$ cat src/rtl/trng_ctrl_pkg.sv
// trng_ctrl_pkg: shared state encoding, word width and default parameters for the TRNG controller
package trng_ctrl_pkg;
   typedef enum logic [2:0] {
      IDLE    = 3'd0,
      WARMUP  = 3'd1,
      COLLECT = 3'd2,
      HOLD    = 3'd3,
      FAIL    = 3'd4
   } state_e;
   localparam int WORD_W = 32;
   localparam int unsigned DEF_WARMUP_CYCLES = 64;
   localparam int unsigned DEF_SAMPLE_DIV = 4;
   localparam int unsigned DEF_REP_LIMIT = 16;
endpackage

$ cat src/rtl/trng_health.sv
// trng_health: repetition-count health test; fail rises once the identical-sample run reaches REP_LIMIT
module trng_health
   import trng_ctrl_pkg::*;
#(
   parameter int unsigned REP_LIMIT = DEF_REP_LIMIT
) (
   input  logic clk,
   input  logic rst_n,
   input  logic smp,
   input  logic smp_bit,
   input  logic clr,
   output logic fail
);
   logic [7:0] run_q, run_d;
   logic       last_q, last_d;
   logic       fail_q, fail_d;

   always_comb begin
      run_d  = clr ? 8'd0 : run_q;
      last_d = last_q;
      if (smp && !clr) begin
         run_d  = (run_q != 8'd0 && smp_bit == last_q) ? run_q + 8'd1 : 8'd1;
         last_d = smp_bit;
      end
      fail_d = run_d >= 8'(REP_LIMIT);
   end

   always_ff @(posedge clk or negedge rst_n)
      if (!rst_n) begin
         run_q  <= 8'd0;
         last_q <= 1'b0;
         fail_q <= 1'b0;
      end else begin
         run_q  <= run_d;
         last_q <= last_d;
         fail_q <= fail_d;
      end

   assign fail = fail_q;
endmodule

$ cat src/rtl/trng_ctrl.sv
// trng_ctrl: warms up the oscillator, assembles 32-bit words from divided samples and locks out on health failure
module trng_ctrl
   import trng_ctrl_pkg::*;
#(
   parameter int unsigned WARMUP_CYCLES = DEF_WARMUP_CYCLES,
   parameter int unsigned SAMPLE_DIV    = DEF_SAMPLE_DIV,
   parameter int unsigned REP_LIMIT     = DEF_REP_LIMIT
) (
   input  logic              clk,
   input  logic              rst_n,
   input  logic              start,
   input  logic              stop,
   input  logic              clr_fail,
   input  logic              trng_bit,
   output logic              trng_en,
   output logic [WORD_W-1:0] rnd_data,
   output logic              rnd_valid,
   input  logic              rnd_ready,
   output logic              busy,
   output logic              health_fail
);
   localparam int WW = $clog2(WARMUP_CYCLES);
   localparam int CW = $clog2(WORD_W + 1);

   state_e            state_q, state_d;
   logic [WW-1:0]     warm_q, warm_d;
   logic [7:0]        div_q, div_d;
   logic [CW-1:0]     cnt_q, cnt_d;
   logic [WORD_W-1:0] data_q, data_d;
   logic              pend_q, pend_d;
   logic              busy_q, busy_d;
   logic              valid_q, valid_d;
   logic              hf_q, hf_d;
   logic              smp, hclr, hfail;

   trng_health #(.REP_LIMIT(REP_LIMIT)) u_health (
      .clk     (clk),
      .rst_n   (rst_n),
      .smp     (smp),
      .smp_bit (trng_bit),
      .clr     (hclr),
      .fail    (hfail)
   );

   always_comb begin
      state_d = state_q;
      warm_d  = warm_q;
      div_d   = div_q;
      cnt_d   = cnt_q;
      data_d  = data_q;
      pend_d  = pend_q;
      smp     = 1'b0;
      hclr    = 1'b0;
      case (state_q)
         IDLE: begin
            warm_d  = '0;
            state_d = (start && !stop) ? WARMUP : IDLE;
         end
         WARMUP: begin
            hclr   = 1'b1;
            warm_d = warm_q + 1'b1;
            div_d  = 8'd0;
            cnt_d  = '0;
            state_d = stop ? IDLE : (warm_q == WW'(WARMUP_CYCLES - 1)) ? COLLECT : WARMUP;
         end
         COLLECT: begin
            // completion and health verdicts are taken the cycle after the sample that produced them
            if (stop) state_d = IDLE;
            else if (hfail) state_d = FAIL;
            else if (cnt_q == CW'(WORD_W)) state_d = HOLD;
            else begin
               smp    = div_q == 8'(SAMPLE_DIV - 1);
               div_d  = smp ? 8'd0 : div_q + 8'd1;
               cnt_d  = cnt_q + CW'(smp);
               data_d = smp ? {data_q[WORD_W-2:0], trng_bit} : data_q;
            end
         end
         HOLD: begin
            pend_d = pend_q | stop;
            if (valid_q && rnd_ready) begin
               state_d = (pend_q || stop) ? IDLE : COLLECT;
               div_d   = 8'd0;
               cnt_d   = '0;
               pend_d  = 1'b0;
            end
         end
         FAIL: state_d = clr_fail ? IDLE : FAIL;
         default: state_d = IDLE;
      endcase
      busy_d  = state_d inside {WARMUP, COLLECT, HOLD};
      valid_d = state_d == HOLD;
      hf_d    = state_d == FAIL;
   end

   always_ff @(posedge clk or negedge rst_n)
      if (!rst_n) begin
         state_q <= IDLE;
         warm_q  <= '0;
         div_q   <= 8'd0;
         cnt_q   <= '0;
         data_q  <= '0;
         pend_q  <= 1'b0;
         busy_q  <= 1'b0;
         valid_q <= 1'b0;
         hf_q    <= 1'b0;
      end else begin
         state_q <= state_d;
         warm_q  <= warm_d;
         div_q   <= div_d;
         cnt_q   <= cnt_d;
         data_q  <= data_d;
         pend_q  <= pend_d;
         busy_q  <= busy_d;
         valid_q <= valid_d;
         hf_q    <= hf_d;
      end

   assign trng_en     = busy_q;
   assign busy        = busy_q;
   assign rnd_valid   = valid_q;
   assign rnd_data    = data_q;
   assign health_fail = hf_q;
endmodule

$ cat config.mk
export PLATFORM = asap7
export DESIGN_NAME = trng_ctrl
export DESIGN_NICKNAME = d
export VERILOG_FILES = /design/src/rtl/trng_ctrl_pkg.sv /design/src/rtl/trng_health.sv /design/src/rtl/trng_ctrl.sv
export SDC_FILE = /design/constraint.sdc
export NUM_CORES = 1
export LEC_CHECK = 0
export ABC_AREA = 0
export BUFFER_PORTS_ARGS = -buffer_cell BUFx2_ASAP7_75t_R
export CAP_MARGIN = 10
export CORE_UTILIZATION = 64
export CORNER = BC
export CTS_CLUSTER_SIZE = 12
export DETAILED_ROUTE_END_ITERATION = 10
export PLACE_DENSITY = 0.88
export SLEW_MARGIN = 5
export SYNTH_ARGS = -nofsm -noshare
export SYNTH_HDL_FRONTEND = slang
export SYNTH_SLANG_ARGS = --single-unit
$ cat constraint.sdc
# times in ps, capacitances in fF
create_clock -name clk -period 376 [get_ports clk]
set_clock_uncertainty 20 [all_clocks]
set_input_delay 56.4 -clock clk [delete_from_list [all_inputs] [get_ports clk]]
set_output_delay 56.4 -clock clk [all_outputs]
set_load 5 [all_outputs]
## After elaboration in Yosys (flattened, before gate mapping)

Index checks and enable logic that the tools add are counted.

| cells by class | value |
|---|---|
| muxes and demuxes | 31 |
| add/subtract/negate cells | 4 |
| order comparisons | 1 |
| bitwise logic cells | 4 |
| equal/unequal tests | 16 |
| reductions and logical operators | 14 |

Operators by type and width:

| kind | count |
|---|---|
| $mux 8 | 8 |
| $mux 6 | 4 |
| $pmux 8 s3 | 1 |
| $pmux 6 s3 | 1 |
| $add 8x1->8 const B | 2 |
| $mux 3 | 5 |
| $pmux 3 s5 | 1 |
| $eq 3x2->1 const B | 4 |
| $eq 6x6->1 const B | 2 |
| $pmux 6 s2 | 1 |
| $reduce_and 5->1 | 2 |
| $eq 8x2->1 const B | 1 |
| $ge 8x5->1 const B | 1 |
| $ne 2x2->1 const B | 4 |
| $reduce_bool 8->1 | 1 |
| $mux 1 | 7 |
| $add 6x1->6 | 1 |
| $add 6x1->6 const B | 1 |
| $eq 3x1->1 const B | 2 |
| $eq 3x3->1 const B | 2 |
| $mux 2 | 3 |
| $reduce_bool 3->1 | 2 |
| $logic_and 1x1->1 | 4 |
| $logic_not 3->1 | 1 |
| 6 further kinds | 9 |

| word-level totals | value |
|---|---|
| register bits | 69 |
| output and inout port bits | 36 |
| logic and storage cells | 82 |
| input bits | 7 |

## Longest topological paths before layout

Gate-level depths: netlist (run 1).

| depth | value |
|---|---|
| word-level depth | 8 |
| gate-level depth with buffers | 8 |
| gate-level depth less buffers | 6 |

## Modules after synthesis

Synthesis (run 1) repeated with hierarchy kept, for this count alone.

| unflattened totals | value |
|---|---|
| cells, all modules | 385 |
| area total of the unflattened synthesis | 55.419 um^2 |

By module, submodules not included:

| module | area each (um^2) | cells each | instances | sequential area each (um^2) |
|---|---|---|---|---|
| trng_ctrl | 44.498 | 313 | 1 | 21.987 |
| trng_health | 10.920 | 72 | 1 | 3.791 |

## Worst setup path before layout (run 1)

No wires, ideal clock.

| path | value |
|---|---|
| path type | register to register |
| start point | register state_q[0] |
| end point | register div_q[3] |
| cell stages (with the launch flop) | 9 |
| data required time | 341.3 ps |
| setup time | 14.7 ps |
| path slack | 131.5 ps |
| data arrival time | 209.8 ps |
| period minus slack after synthesis | 244.5 ps |
| cell sequence | DFFASRHQNx1 -> BUFx6f -> INVx2 -> OA211x2 -> OR4x1 -> BUFx2 -> OR4x1 -> XOR2x2 -> AND2x2 |

| between the ends | value |
|---|---|
| longest elaborated chain between the ends | 3 |
| elaborated cells on any way between the ends | 10 |

Ends and longest elaborated chain:

| what | RTL line | source |
|---|---|---|
| from (decl) | trng_ctrl.sv:25 | `state_e state_q, state_d;` |
| from (signal assigned) | trng_ctrl.sv:107 | `state_q <= state_d;` |
| $eq 3x2->1 / $eq 3x1->1 (equally long branches) | trng_ctrl.sv:54 | `case (state_q)` |
| $ne 2x2->1 (no line) / $reduce_bool 3->1 (equally long branches) | -- |  |
| $reduce_and 5->1 (no line) | -- |  |
| to (signal assigned) | trng_ctrl.sv:109 | `div_q <= div_d;` |
| to (decl) | trng_ctrl.sv:27 | `logic [7:0] div_q, div_d;` |

Parallel ways exist; a longest one is shown, timed or not.
A chain may end at the register's enable or synchronous reset.

## Worst setup path in the final report (run 1)

| path | value |
|---|---|
| start point | register state_q[0] |
| end point | register u_health.run_q[1] |

| between the ends | value |
|---|---|
| longest elaborated chain between the ends | 5 |
| elaborated cells on any way between the ends | 8 |

Ends and longest elaborated chain:

| what | RTL line | source |
|---|---|---|
| $eq 3x1->1 | trng_ctrl.sv:54 |  |
| $mux 1 | trng_ctrl.sv:54 |  |
| $logic_not 1->1 | trng_health.sv:21 | `if (smp && !clr) begin` |
| $logic_and 1x1->1 | trng_health.sv:21 |  |
| $mux 8 * | trng_health.sv:21 |  |
| named net u_health.run_d[1] | trng_health.sv:14 | `logic [7:0] run_q, run_d;` |
| to (signal assigned) | trng_health.sv:34 | `run_q <= run_d;` |
| to (decl) | trng_health.sv:14 |  |

The timed path passes the listed nets; every way through them passes the cells marked *.

==> results of run 1 <==
-- timing repair --
action                    4_1_cts  5_1_grt
hold buffers                    0        1
hold endpoints to repair        0        1
setup buffers                   0        0
-- per-layer routing --
metal | share of wire (%) | wire, um | up-vias | GRT usage [%]
M1 | - | - | 1325 | -
M2 | 36 | 296 | 1885 | 20.8
M3 | 49 | 411 | 246 | 17.1
M4 | 12 | 99 | 27 | 2.25
M5 | 2.9 | 24 | 0 | 3.22
M6 | 0 | 0 | 0 | 0
M7 | 0 | 0 | - | 0
-- logic make-up (layout without fill, tap and decap cells) --
logic type	count (synthesis)	count (layout)	synth area share, %
simple gates	122	122	22.4
compound gates	91	91	18.5
buf+inv	75	116	7.90
flops	67	67	49.2
xor+xnor	6	6	1.89
other cells	1	67	0.0847
-- cell type report --
cell class | instances | area (um2) | share of cell area, %
Tie cell | 67 | 2.93 | 4.94
Clock inverter | 7 | 0.627 | 1.06
Inverter | 55 | 2.43 | 4.10
Multi-Input combinational cell | 219 | 22.1 | 37.3
Tap cell | 64 | 1.87 | 3.14
Sequential cell | 67 | 25.4 | 42.8
Clock buffer | 9 | 0.656 | 1.11
Timing Repair Buffer | 45 | 3.31 | 5.57
-- synth_stat cells (4+ instances only) --
| cell | n |
|---|---|
| AND3x1 | 4 |
| INVx1 | 53 |
| OR2x2 | 9 |
| NAND2x1 | 45 |
| AOI21x1 | 6 |
| AND2x2 | 9 |
| OR3x1 | 17 |
| OAI21x1 | 11 |
| NOR2x1 | 12 |
| OA21x2 | 43 |
| BUFx2 | 15 |
| AO21x1 | 20 |
| DFFASRHQNx1 | 67 |
| AND4x1 | 5 |
| OR4x1 | 9 |
-- critical path: stages, from the launching register on --
cell and delay (ps):
DFFASRHQNx1 67, NAND2x1 13, OR4x1 36, OR3x1 31, BUFx3 39, NOR2x1 25, AO21x1 18, OA21x2 15
-- through the flow --
| step | total power [mW] | setup slack (ps) | cell area (um2) | hold WS [ps] |
|---|---|---|---|---|
| after floorplan | 0.264 | 132 | 54.6 | 19.0 |
| after global placement | 0.273 | 98.9 | 58.0 | 19.9 |
| after detailed placement | 0.274 | 95.1 | 58.0 | 20.9 |
| after CTS | 0.423 | 90.9 | 59.3 | 1.18 |
| after global routing | 0.436 | 85.5 | 59.4 | 1.13 |
| final | 0.423 | 93.6 | 59.4 | 3.14 |
-- power by group through the flow --
stage / Combinational, mW / Clock (mW) / Sequential, mW
floorplan: 0.0449 / 0 / 0.219
global placement: 0.0520 / 0 / 0.221
detailed placement: 0.0527 / 0 / 0.221
CTS: 0.0527 / 0.155 / 0.215
global route: 0.0562 / 0.163 / 0.216
finish: 0.0533 / 0.154 / 0.215
-- state kept, by name, summed over array words and instances, names as in the netlist --
register        count
pend_q              1
health_fail         1
rnd_valid           1
state_q             2
cnt_q               6
div_q               8
rnd_data           32
busy                1
u_health.run_q      8
warm_q              6
u_health.fail       1
-- how the worst min path moves through the flow --
stage	endpoint	depth (start not counted)	start
floorplan	warm_q[5]	1	warm_q[5]
global placement	warm_q[5]	1	warm_q[5]
detailed placement	warm_q[5]	1	warm_q[5]
CTS	health_fail	3	clr_fail
global route	health_fail	3	clr_fail
finish	health_fail	3	clr_fail
==> impl_metrics.tcl, run 1 <==
set metrics [dict create \
    status "finished clean" \
    die_y_um 11.0 \
    rows 32 \
    via_per_inst 6.53 \
    rr_endpoint "u_health.run_q[1]" \
    synth_ff_type "DFFASRHQNx1" \
    clkLatencyLatePin_ps 47 \
    arrival_ps 296 \
    grt_pass1_wl_mm 1.42 \
    dpl.cell_count 516 \
    cp-endpoint "u_health.run_q[1]" \
    ir_worst_vdd_uv 1860 \
    max-slew-margin-rel_pct 31.5 \
    initial_utilization_pct 67.1 \
    hold_violations 0 \
    cts.path.max_buffers 2 \
    fin_cells 533 \
    cts_buffers 9 \
    yosysTopAreaCellShare_pct 49.2 \
    routabilityCongestion 0.533 \
    core_area_um2 77.0 \
    rsz0062_at_grt "false" \
    min_path_type "in2reg" \
    yosys_warnings 1 \
    antenna_cells 0 \
    finalSetupViolations 0 \
    slew_violations 0 \
    drtIter0Drc 61 \
    track_usage_pct 8.81 \
    combPwrFrac_pct 12.6 \
    syn_to_final_growth_pct 14.9 \
    htree_num_levels 3 \
    cts-resized-gates 0 \
    crit_path_start "state_q[0]" \
    final_util_pct 77.1 \
    synthTopCellsByArea "DFFASRHQNx1, OA21x2, NAND2x1, INVx1, AO21x1" \
    syn_area_um2 51.7 \
    p_int_uw 271 \
    grt-ovfl-total 0 \
    crit-reg2reg-launch "state_q[0]" \
    most-common-layout-cells "DFFASRHQNx1, TIEHIx1, INVx1" \
    tritoncts "built" \
    grt_pass1_vias 3178 \
    clkPwrFrac_pct 36.5 \
    synthArstFlopShare_pct 100 \
    power.switching_uw 152 \
    ys_ff_latch 67 \
    worstPathMaxFanout 34 \
    routed_wl_um 831 \
    cts_sinks 67 \
    crit_type "reg2reg" \
    required_ps 390 \
    io_pins 43 \
    drive_gt1_share_pct 29.0 \
    die_area_um2 121 \
    critPathLaunchType "flop" \
    tightest_slew_ps 219 \
    via_count 3483 \
    end_kind "flop" \
    cts-root-buf "BUFx2" \
    syn_area_per_cell_um2 0.143 \
    final_antenna_net_count 0 \
    dr.pass1.iters 3 \
    io_buffer_count 42 \
    p_seq_share_pct 50.9 \
    synth_top_cell_by_area "DFFASRHQNx1" \
    fin_crit_ps 282 \
    yosysUniqueCellTypes 35 \
    maxCapViolations 0 \
    fin_crit_sh_pct 75.1 \
    drc_errors 0 \
    fin_nets 471 \
    p_sw_share_pct 35.9 \
    routedWlPerCell_um 1.56 \
    dp_hpwl_um 603 \
    finalSetupTns_ps 0 \
    synth_cells 362 \
    clk_pin_slew_ps 25 \
    rrSetupSlack_ps 94 \
    die_w_um 11.0 \
    yosysSeqAreaShare_pct 49.2 \
    fillCellCount 405 \
    leakage_nw 32.9 \
    ff2ff_path_depth 7 \
    fmax_mhz 3540 \
    p_per_area_nw_per_um2 7120 \
    grt_max_degree 68 \
]
No activity file was read; power rests on OpenSTA's default activity.
==> inputs of run 2 (changes only) <==
--- a/config.mk
+++ b/config.mk
@@ -8,11 +8,11 @@
 export ABC_AREA = 0
 export BUFFER_PORTS_ARGS = -buffer_cell BUFx2_ASAP7_75t_R
 export CAP_MARGIN = 10
-export CORE_UTILIZATION = 64
+export CORE_UTILIZATION = 53
 export CORNER = BC
 export CTS_CLUSTER_SIZE = 12
 export DETAILED_ROUTE_END_ITERATION = 10
-export PLACE_DENSITY = 0.88
+export PLACE_DENSITY = 0.79
 export SLEW_MARGIN = 5
 export SYNTH_ARGS = -nofsm -noshare
 export SYNTH_HDL_FRONTEND = slang
==> constraint.sdc (replaced) <==
# times in ps, capacitances in fF
create_clock -name clk -period 250 [get_ports clk]
set_clock_uncertainty 20 [all_clocks]
set_input_delay 37.5 -clock clk [delete_from_list [all_inputs] [get_ports clk]]
set_output_delay 37.5 -clock clk [all_outputs]
set_load 5 [all_outputs]
==> run 2 against run 1 <==
  * First-iteration DRC count grew to 2.6 times the previous value
  * Sequential share of layout area decreased by 2.4 points
  * Flip-flop and latch count did not move
  * Power grew 54%
  * Clock-buffer cell count is the same
  * Non-clock buffer count rose by 36
==> impl_metrics.tcl, run 2 (synthesis gave the netlist of run 1 again) <==
set metrics [dict create \
    status "finished clean" \
    maxCapViolations 0 \
    routabilityCongestion 0.559 \
    routed_wl_um 933 \
    crit_cells 6 \
    place_ws_ps 5.24 \
    syn_to_final_growth_pct 21.7 \
    min_path_type "in2async" \
    via_count 3656 \
    drtIter0Drc 161 \
    track_usage_pct 8.60 \
    die_y_um 11.9 \
    final_util_pct 65.8 \
    drive_gt1_share_pct 34.5 \
    grt_pass1_vias 3437 \
    max-slew-margin-rel_pct 75.8 \
    worstPathMaxFanout 31 \
    slew_violations 0 \
    grt_max_degree 45 \
    rsz0062_at_grt "false" \
    crit_type "reg2reg" \
    routedWlPerCell_um 1.62 \
    ir_worst_vdd_uv 3480 \
    slowest_delay_ps 58 \
    cp_top_family "simple AND/OR/NAND/NOR gates" \
    cts-root-buf "BUFx2" \
    clk_pin_slew_ps 29 \
    leakage_nw 37.6 \
    p_per_area_nw_per_um2 10300 \
    tightest_slew_ps 77.6 \
    path_buf_inv 1 \
    cts_sinks 67 \
    arrival_ps 258 \
    antenna_cells 0 \
    cp_slowest_cell "DFFASRHQNx1" \
    setup_ws_ps 5.69 \
    die_w_um 11.9 \
    tritoncts "built" \
    finalSetupTns_ps 0 \
    fin_nets 507 \
    critPathLaunchType "flop" \
    final_antenna_net_count 0 \
    io_pins 43 \
    cp_cell_sequence "NAND2x1 > OR4x1 > OR3x2 > BUFx10 > NAND2x1 > OA21x2" \
    clkLatencyLatePin_ps 48 \
    end_kind "flop" \
    hold_violations 0 \
    htree_num_levels 3 \
    finalSetupViolations 0 \
    die_area_um2 141 \
    via_per_inst 6.34 \
    fin_crit_ps 244 \
    grt_pass1_wl_mm 1.57 \
    fillCellCount 510 \
    fin_crit_sh_pct 97.7 \
    core_area_um2 95.5 \
    dr.pass1.iters 3 \
    initial_utilization_pct 54.1 \
    io_buffer_count 42 \
    required_ps 264 \
    ff2ff_path_depth 6 \
    largest_reg_flops 32 \
    cts_buffers 9 \
    rows 36 \
    cts.path.max_buffers 2 \
    grt-ovfl-total 0 \
    dp_hpwl_um 665 \
    drc_errors 0 \
    most-common-layout-cells "DFFASRHQNx1, TIEHIx1, BUFx2" \
    fmax_mhz 4090 \
    cp_common_cell "NAND2x1" \
]
-- run 2: changes by cell type in the layout (fill, tap and decap cells not counted) --
cell    previous run  this run
BUFx6f             0         2
OR3x2              0         1
OR3x1             17        16
BUFx10             0         1
OR4x1              9         8
BUFx2             52        62
BUFx3              2        25
OR4x2              0         1
-- run 2: per-layer routing --
metal  routed length (um)  share of wire (%)  GRT usage (%)
M2                    338                 36           19.6
M3                    468                 50           17.2
M4                    103                 11           2.73
M5                     23                2.5           2.77
M6                      0                  0              0
M7                      0                  0              0
-- run 2: path summary, 6_finish.rpt --
| kind | to | slack, ps | start |
|---|---|---|---|
| worst max-delay path | rnd_data[1] | 6 | state_q[0] |
| worst min-delay path | cnt_q[1] | 4 | rst_n |
| worst max register to register | rnd_data[1] | 6 | state_q[0] |
| worst min register to register | warm_q[5] | 21 | warm_q[5] |
| max in group asynchronous | div_q[1] | 172 | rst_n |
| min in group clk | state_q[1] | 4 | rnd_ready |
-- run 2: tightest hold or removal path, cell delays in order --
cell,delay [ps]
BUFx2,10
BUFx2,12
BUFx2,14
BUFx6f,22
-- run 2: timing repair --
item                                   4_1_cts  5_1_grt
hold buffers                                11        0
setup buffers                                1        0
pin swaps                                    0        0
endpoints found under the hold margin       30        0
setup endpoints to repair                    1       32
resized for setup                            0        3
-- run 2: cell type report --
type                            count  area (um2)  share of cell area [%]
Tap cell                           72        2.10                    3.34
Sequential cell                    67        25.4                    40.4
Multi-Input combinational cell    219        22.2                    35.3
Inverter                           55        2.43                    3.87
Timing Repair Buffer               81        6.55                    10.4
Clock buffer                        9       0.656                    1.04
Tie cell                           67        2.93                    4.66
Clock inverter                      7       0.627                   0.997
-- run 2: power by group --
group	leakage [nW]	internal [mW]	switching, mW
clock network	0.864	0.0684	0.167
logic	29.0	0.0428	0.0541
registers	7.72	0.305	0.0130
total	37.6	0.416	0.234
-- run 2: metrics by stage --
| step | instance area [um2] | cells | power [mW] | hold slack [ps] |
|---|---|---|---|---|
| 5_1_grt | 62.9 | 577 | 0.675 | 0.636 |
| 2_1_floorplan | 54.6 | 428 | 0.397 | 0.597 |
| 4_1_cts | 62.8 | 577 | 0.655 | 2.25 |
| 3_3_place_gp | 60.6 | 549 | 0.419 | 19.8 |
| 6_report | 62.9 | 577 | 0.650 | 3.71 |
| 3_5_place_dp | 60.6 | 549 | 0.420 | 20.9 |
==> inputs of run 3 (changes only) <==
--- a/config.mk
+++ b/config.mk
@@ -8,7 +8,9 @@
 export ABC_AREA = 0
 export BUFFER_PORTS_ARGS = -buffer_cell BUFx2_ASAP7_75t_R
 export CAP_MARGIN = 10
-export CORE_UTILIZATION = 53
+export CELL_PAD_IN_SITES_DETAIL_PLACEMENT = 0
+export CELL_PAD_IN_SITES_GLOBAL_PLACEMENT = 1
+export CORE_UTILIZATION = 43
 export CORNER = BC
 export CTS_CLUSTER_SIZE = 12
 export DETAILED_ROUTE_END_ITERATION = 10
==> run 3 against run 2 <==
  * Worst setup slack gained 2.5 ps
  * Non-clock buffer count shrank 1
  * Sequential share of layout area decreased by 0.22 points
  * Register-to-register slack gained 3 ps
  * Critical path type unchanged
  * Highest routed layer unchanged
==> impl_metrics.tcl, run 3 (synthesis gave the netlist of run 1 again) <==
set metrics [dict create \
    grt_max_degree 49 \
    place_ws_ps 8.08 \
    p_sw_share_pct 33.9 \
    end_kind "flop" \
    worstPathMaxFanout 7 \
    dr.pass1.iters 3 \
    finalSetupTns_ps 0 \
    clkPwrFrac_pct 39.3 \
    max-slew-margin-rel_pct 76.6 \
    tightest_slew_ps 75.0 \
    cts_sinks 67 \
    p_per_area_nw_per_um2 10800 \
    crit_type "reg2reg" \
    routedWlPerCell_um 1.64 \
    drtIter0Drc 65 \
    routabilityCongestion 0.534 \
    fin_nets 506 \
    drc_errors 0 \
    die_area_um2 168 \
    rows 40 \
    rsz0062_at_grt "false" \
    fin_crit_sh_pct 96.7 \
    maxCapViolations 0 \
    hold_violations 0 \
    final_antenna_net_count 0 \
    htree_num_levels 3 \
    drive_gt1_share_pct 34.3 \
    antenna_cells 0 \
    fmax_mhz 4140 \
    slowest_delay_ps 56 \
    core_area_um2 118 \
    status "finished clean" \
    most-common-layout-cells "DFFASRHQNx1, TIEHIx1, INVx1, BUFx2, NAND2x1" \
    dp_hpwl_um 696 \
    via_per_inst 6.24 \
    fin_crit_ps 242 \
    cts-root-buf "BUFx4" \
    placed_cell_area_um2 60.8 \
    syn_to_final_growth_pct 22.3 \
    finalSetupViolations 0 \
    cp_slowest_cell "DFFASRHQNx1" \
    cts.path.max_buffers 2 \
    ir_worst_vdd_uv 5360 \
    io_buffer_count 42 \
    p_seq_share_pct 46.6 \
    power.switching_uw 233 \
    largest_reg_flops 32 \
    grt_pass1_vias 3402 \
    stdcell_area_um2 63.2 \
    routed_wl_um 957 \
    grt_pass1_wl_mm 1.58 \
    clk_pin_slew_ps 18 \
    leakage_nw 37.7 \
    cts_buffers 9 \
    die_w_um 13.0 \
    required_ps 265 \
    finalHoldWorstSlack_ps 5.67 \
    combPwrFrac_pct 14.1 \
    cts_setup_buffers 0 \
    cp_common_cell "AND2x2" \
    initial_utilization_pct 43.9 \
    p_int_uw 453 \
    min_path_type "in2reg" \
    track_usage_pct 7.22 \
    clkLatencyLatePin_ps 47 \
    die_y_um 13.0 \
    grt-ovfl-total 0 \
    setup_ws_ps 8.19 \
    via_count 3646 \
    critPathLaunchType "flop" \
    slew_violations 0 \
    tritoncts "built" \
    cp_cell_sequence "AND2x2 > OR3x1 > OR4x2 > OR4x1 > XOR2x2 > AND2x2" \
    arrival_ps 257 \
    io_pins 43 \
]
run 3: changes by cell type in the layout (fill, tap and decap cells not counted), sizes merged:
cell,change
BUF,-1
run 3: stage by stage:
step / power [mW] / std cells / util [%]
after floorplan: 0.397 / 428 / -
after global placement: 0.419 / 557 / 51.6
after detailed placement: 0.421 / 557 / 51.6
after CTS: 0.691 / 584 / 53.6
after global routing: 0.710 / 584 / 53.7
final: 0.685 / 584 / 53.7
run 3: routing by layer:
metal  up-vias  global-route usage [%]  wire [um]  share of wire, %
M7           -                       0          0                 0
M6           0                       0          0                 0
M5           0                    2.67         23               2.4
M4          24                    2.13         74               7.7
M3         147                    14.2        469                49
M2        2080                    16.6        390                41
M1        1395                       -          -                 -
run 3: critical path: cells and delay by family (launching register included):
family / cells / cell delay (ps)
simple gates: 5 / 128
xor+xnor: 1 / 25
flops: 1 / 56
run 3: final cells by class:
class,instances,area [um2]
Clock buffer,9,0.919
Clock inverter,7,0.627
Fill cell,659,54.6
Inverter,55,2.43
Multi-Input combinational cell,219,22.2
Sequential cell,67,25.4
Tap cell,80,2.33
Tie cell,67,2.93
Timing Repair Buffer,80,6.40
run 3: power by group through the flow:
stage	Sequential, mW	Clock [mW]	Combinational (mW)
after floorplan	0.330	0	0.0674
after global placement	0.327	0	0.0916
after detailed placement	0.328	0	0.0930
after CTS	0.319	0.275	0.0965
after global routing	0.320	0.288	0.102
final	0.319	0.269	0.0967
run 3: final timing paths:
kind	from	to	slack [ps]	cells past startpoint
max in group asynchronous	rst_n	rnd_data[2]	178	4
hold / removal	rnd_ready	state_q[1]	6	5
min in group asynchronous	rst_n	busy	7	4
setup / recovery	state_q[0]	div_q[3]	8	6
setup reg to reg	state_q[0]	div_q[3]	8	6
hold reg to reg	warm_q[5]	warm_q[5]	21	1
run 3: repair_timing:
item	4_1_cts	5_1_grt
endpoints found under the hold margin	26	0
resized for setup	0	2
hold buffers	11	0
endpoints found under the setup margin	0	23
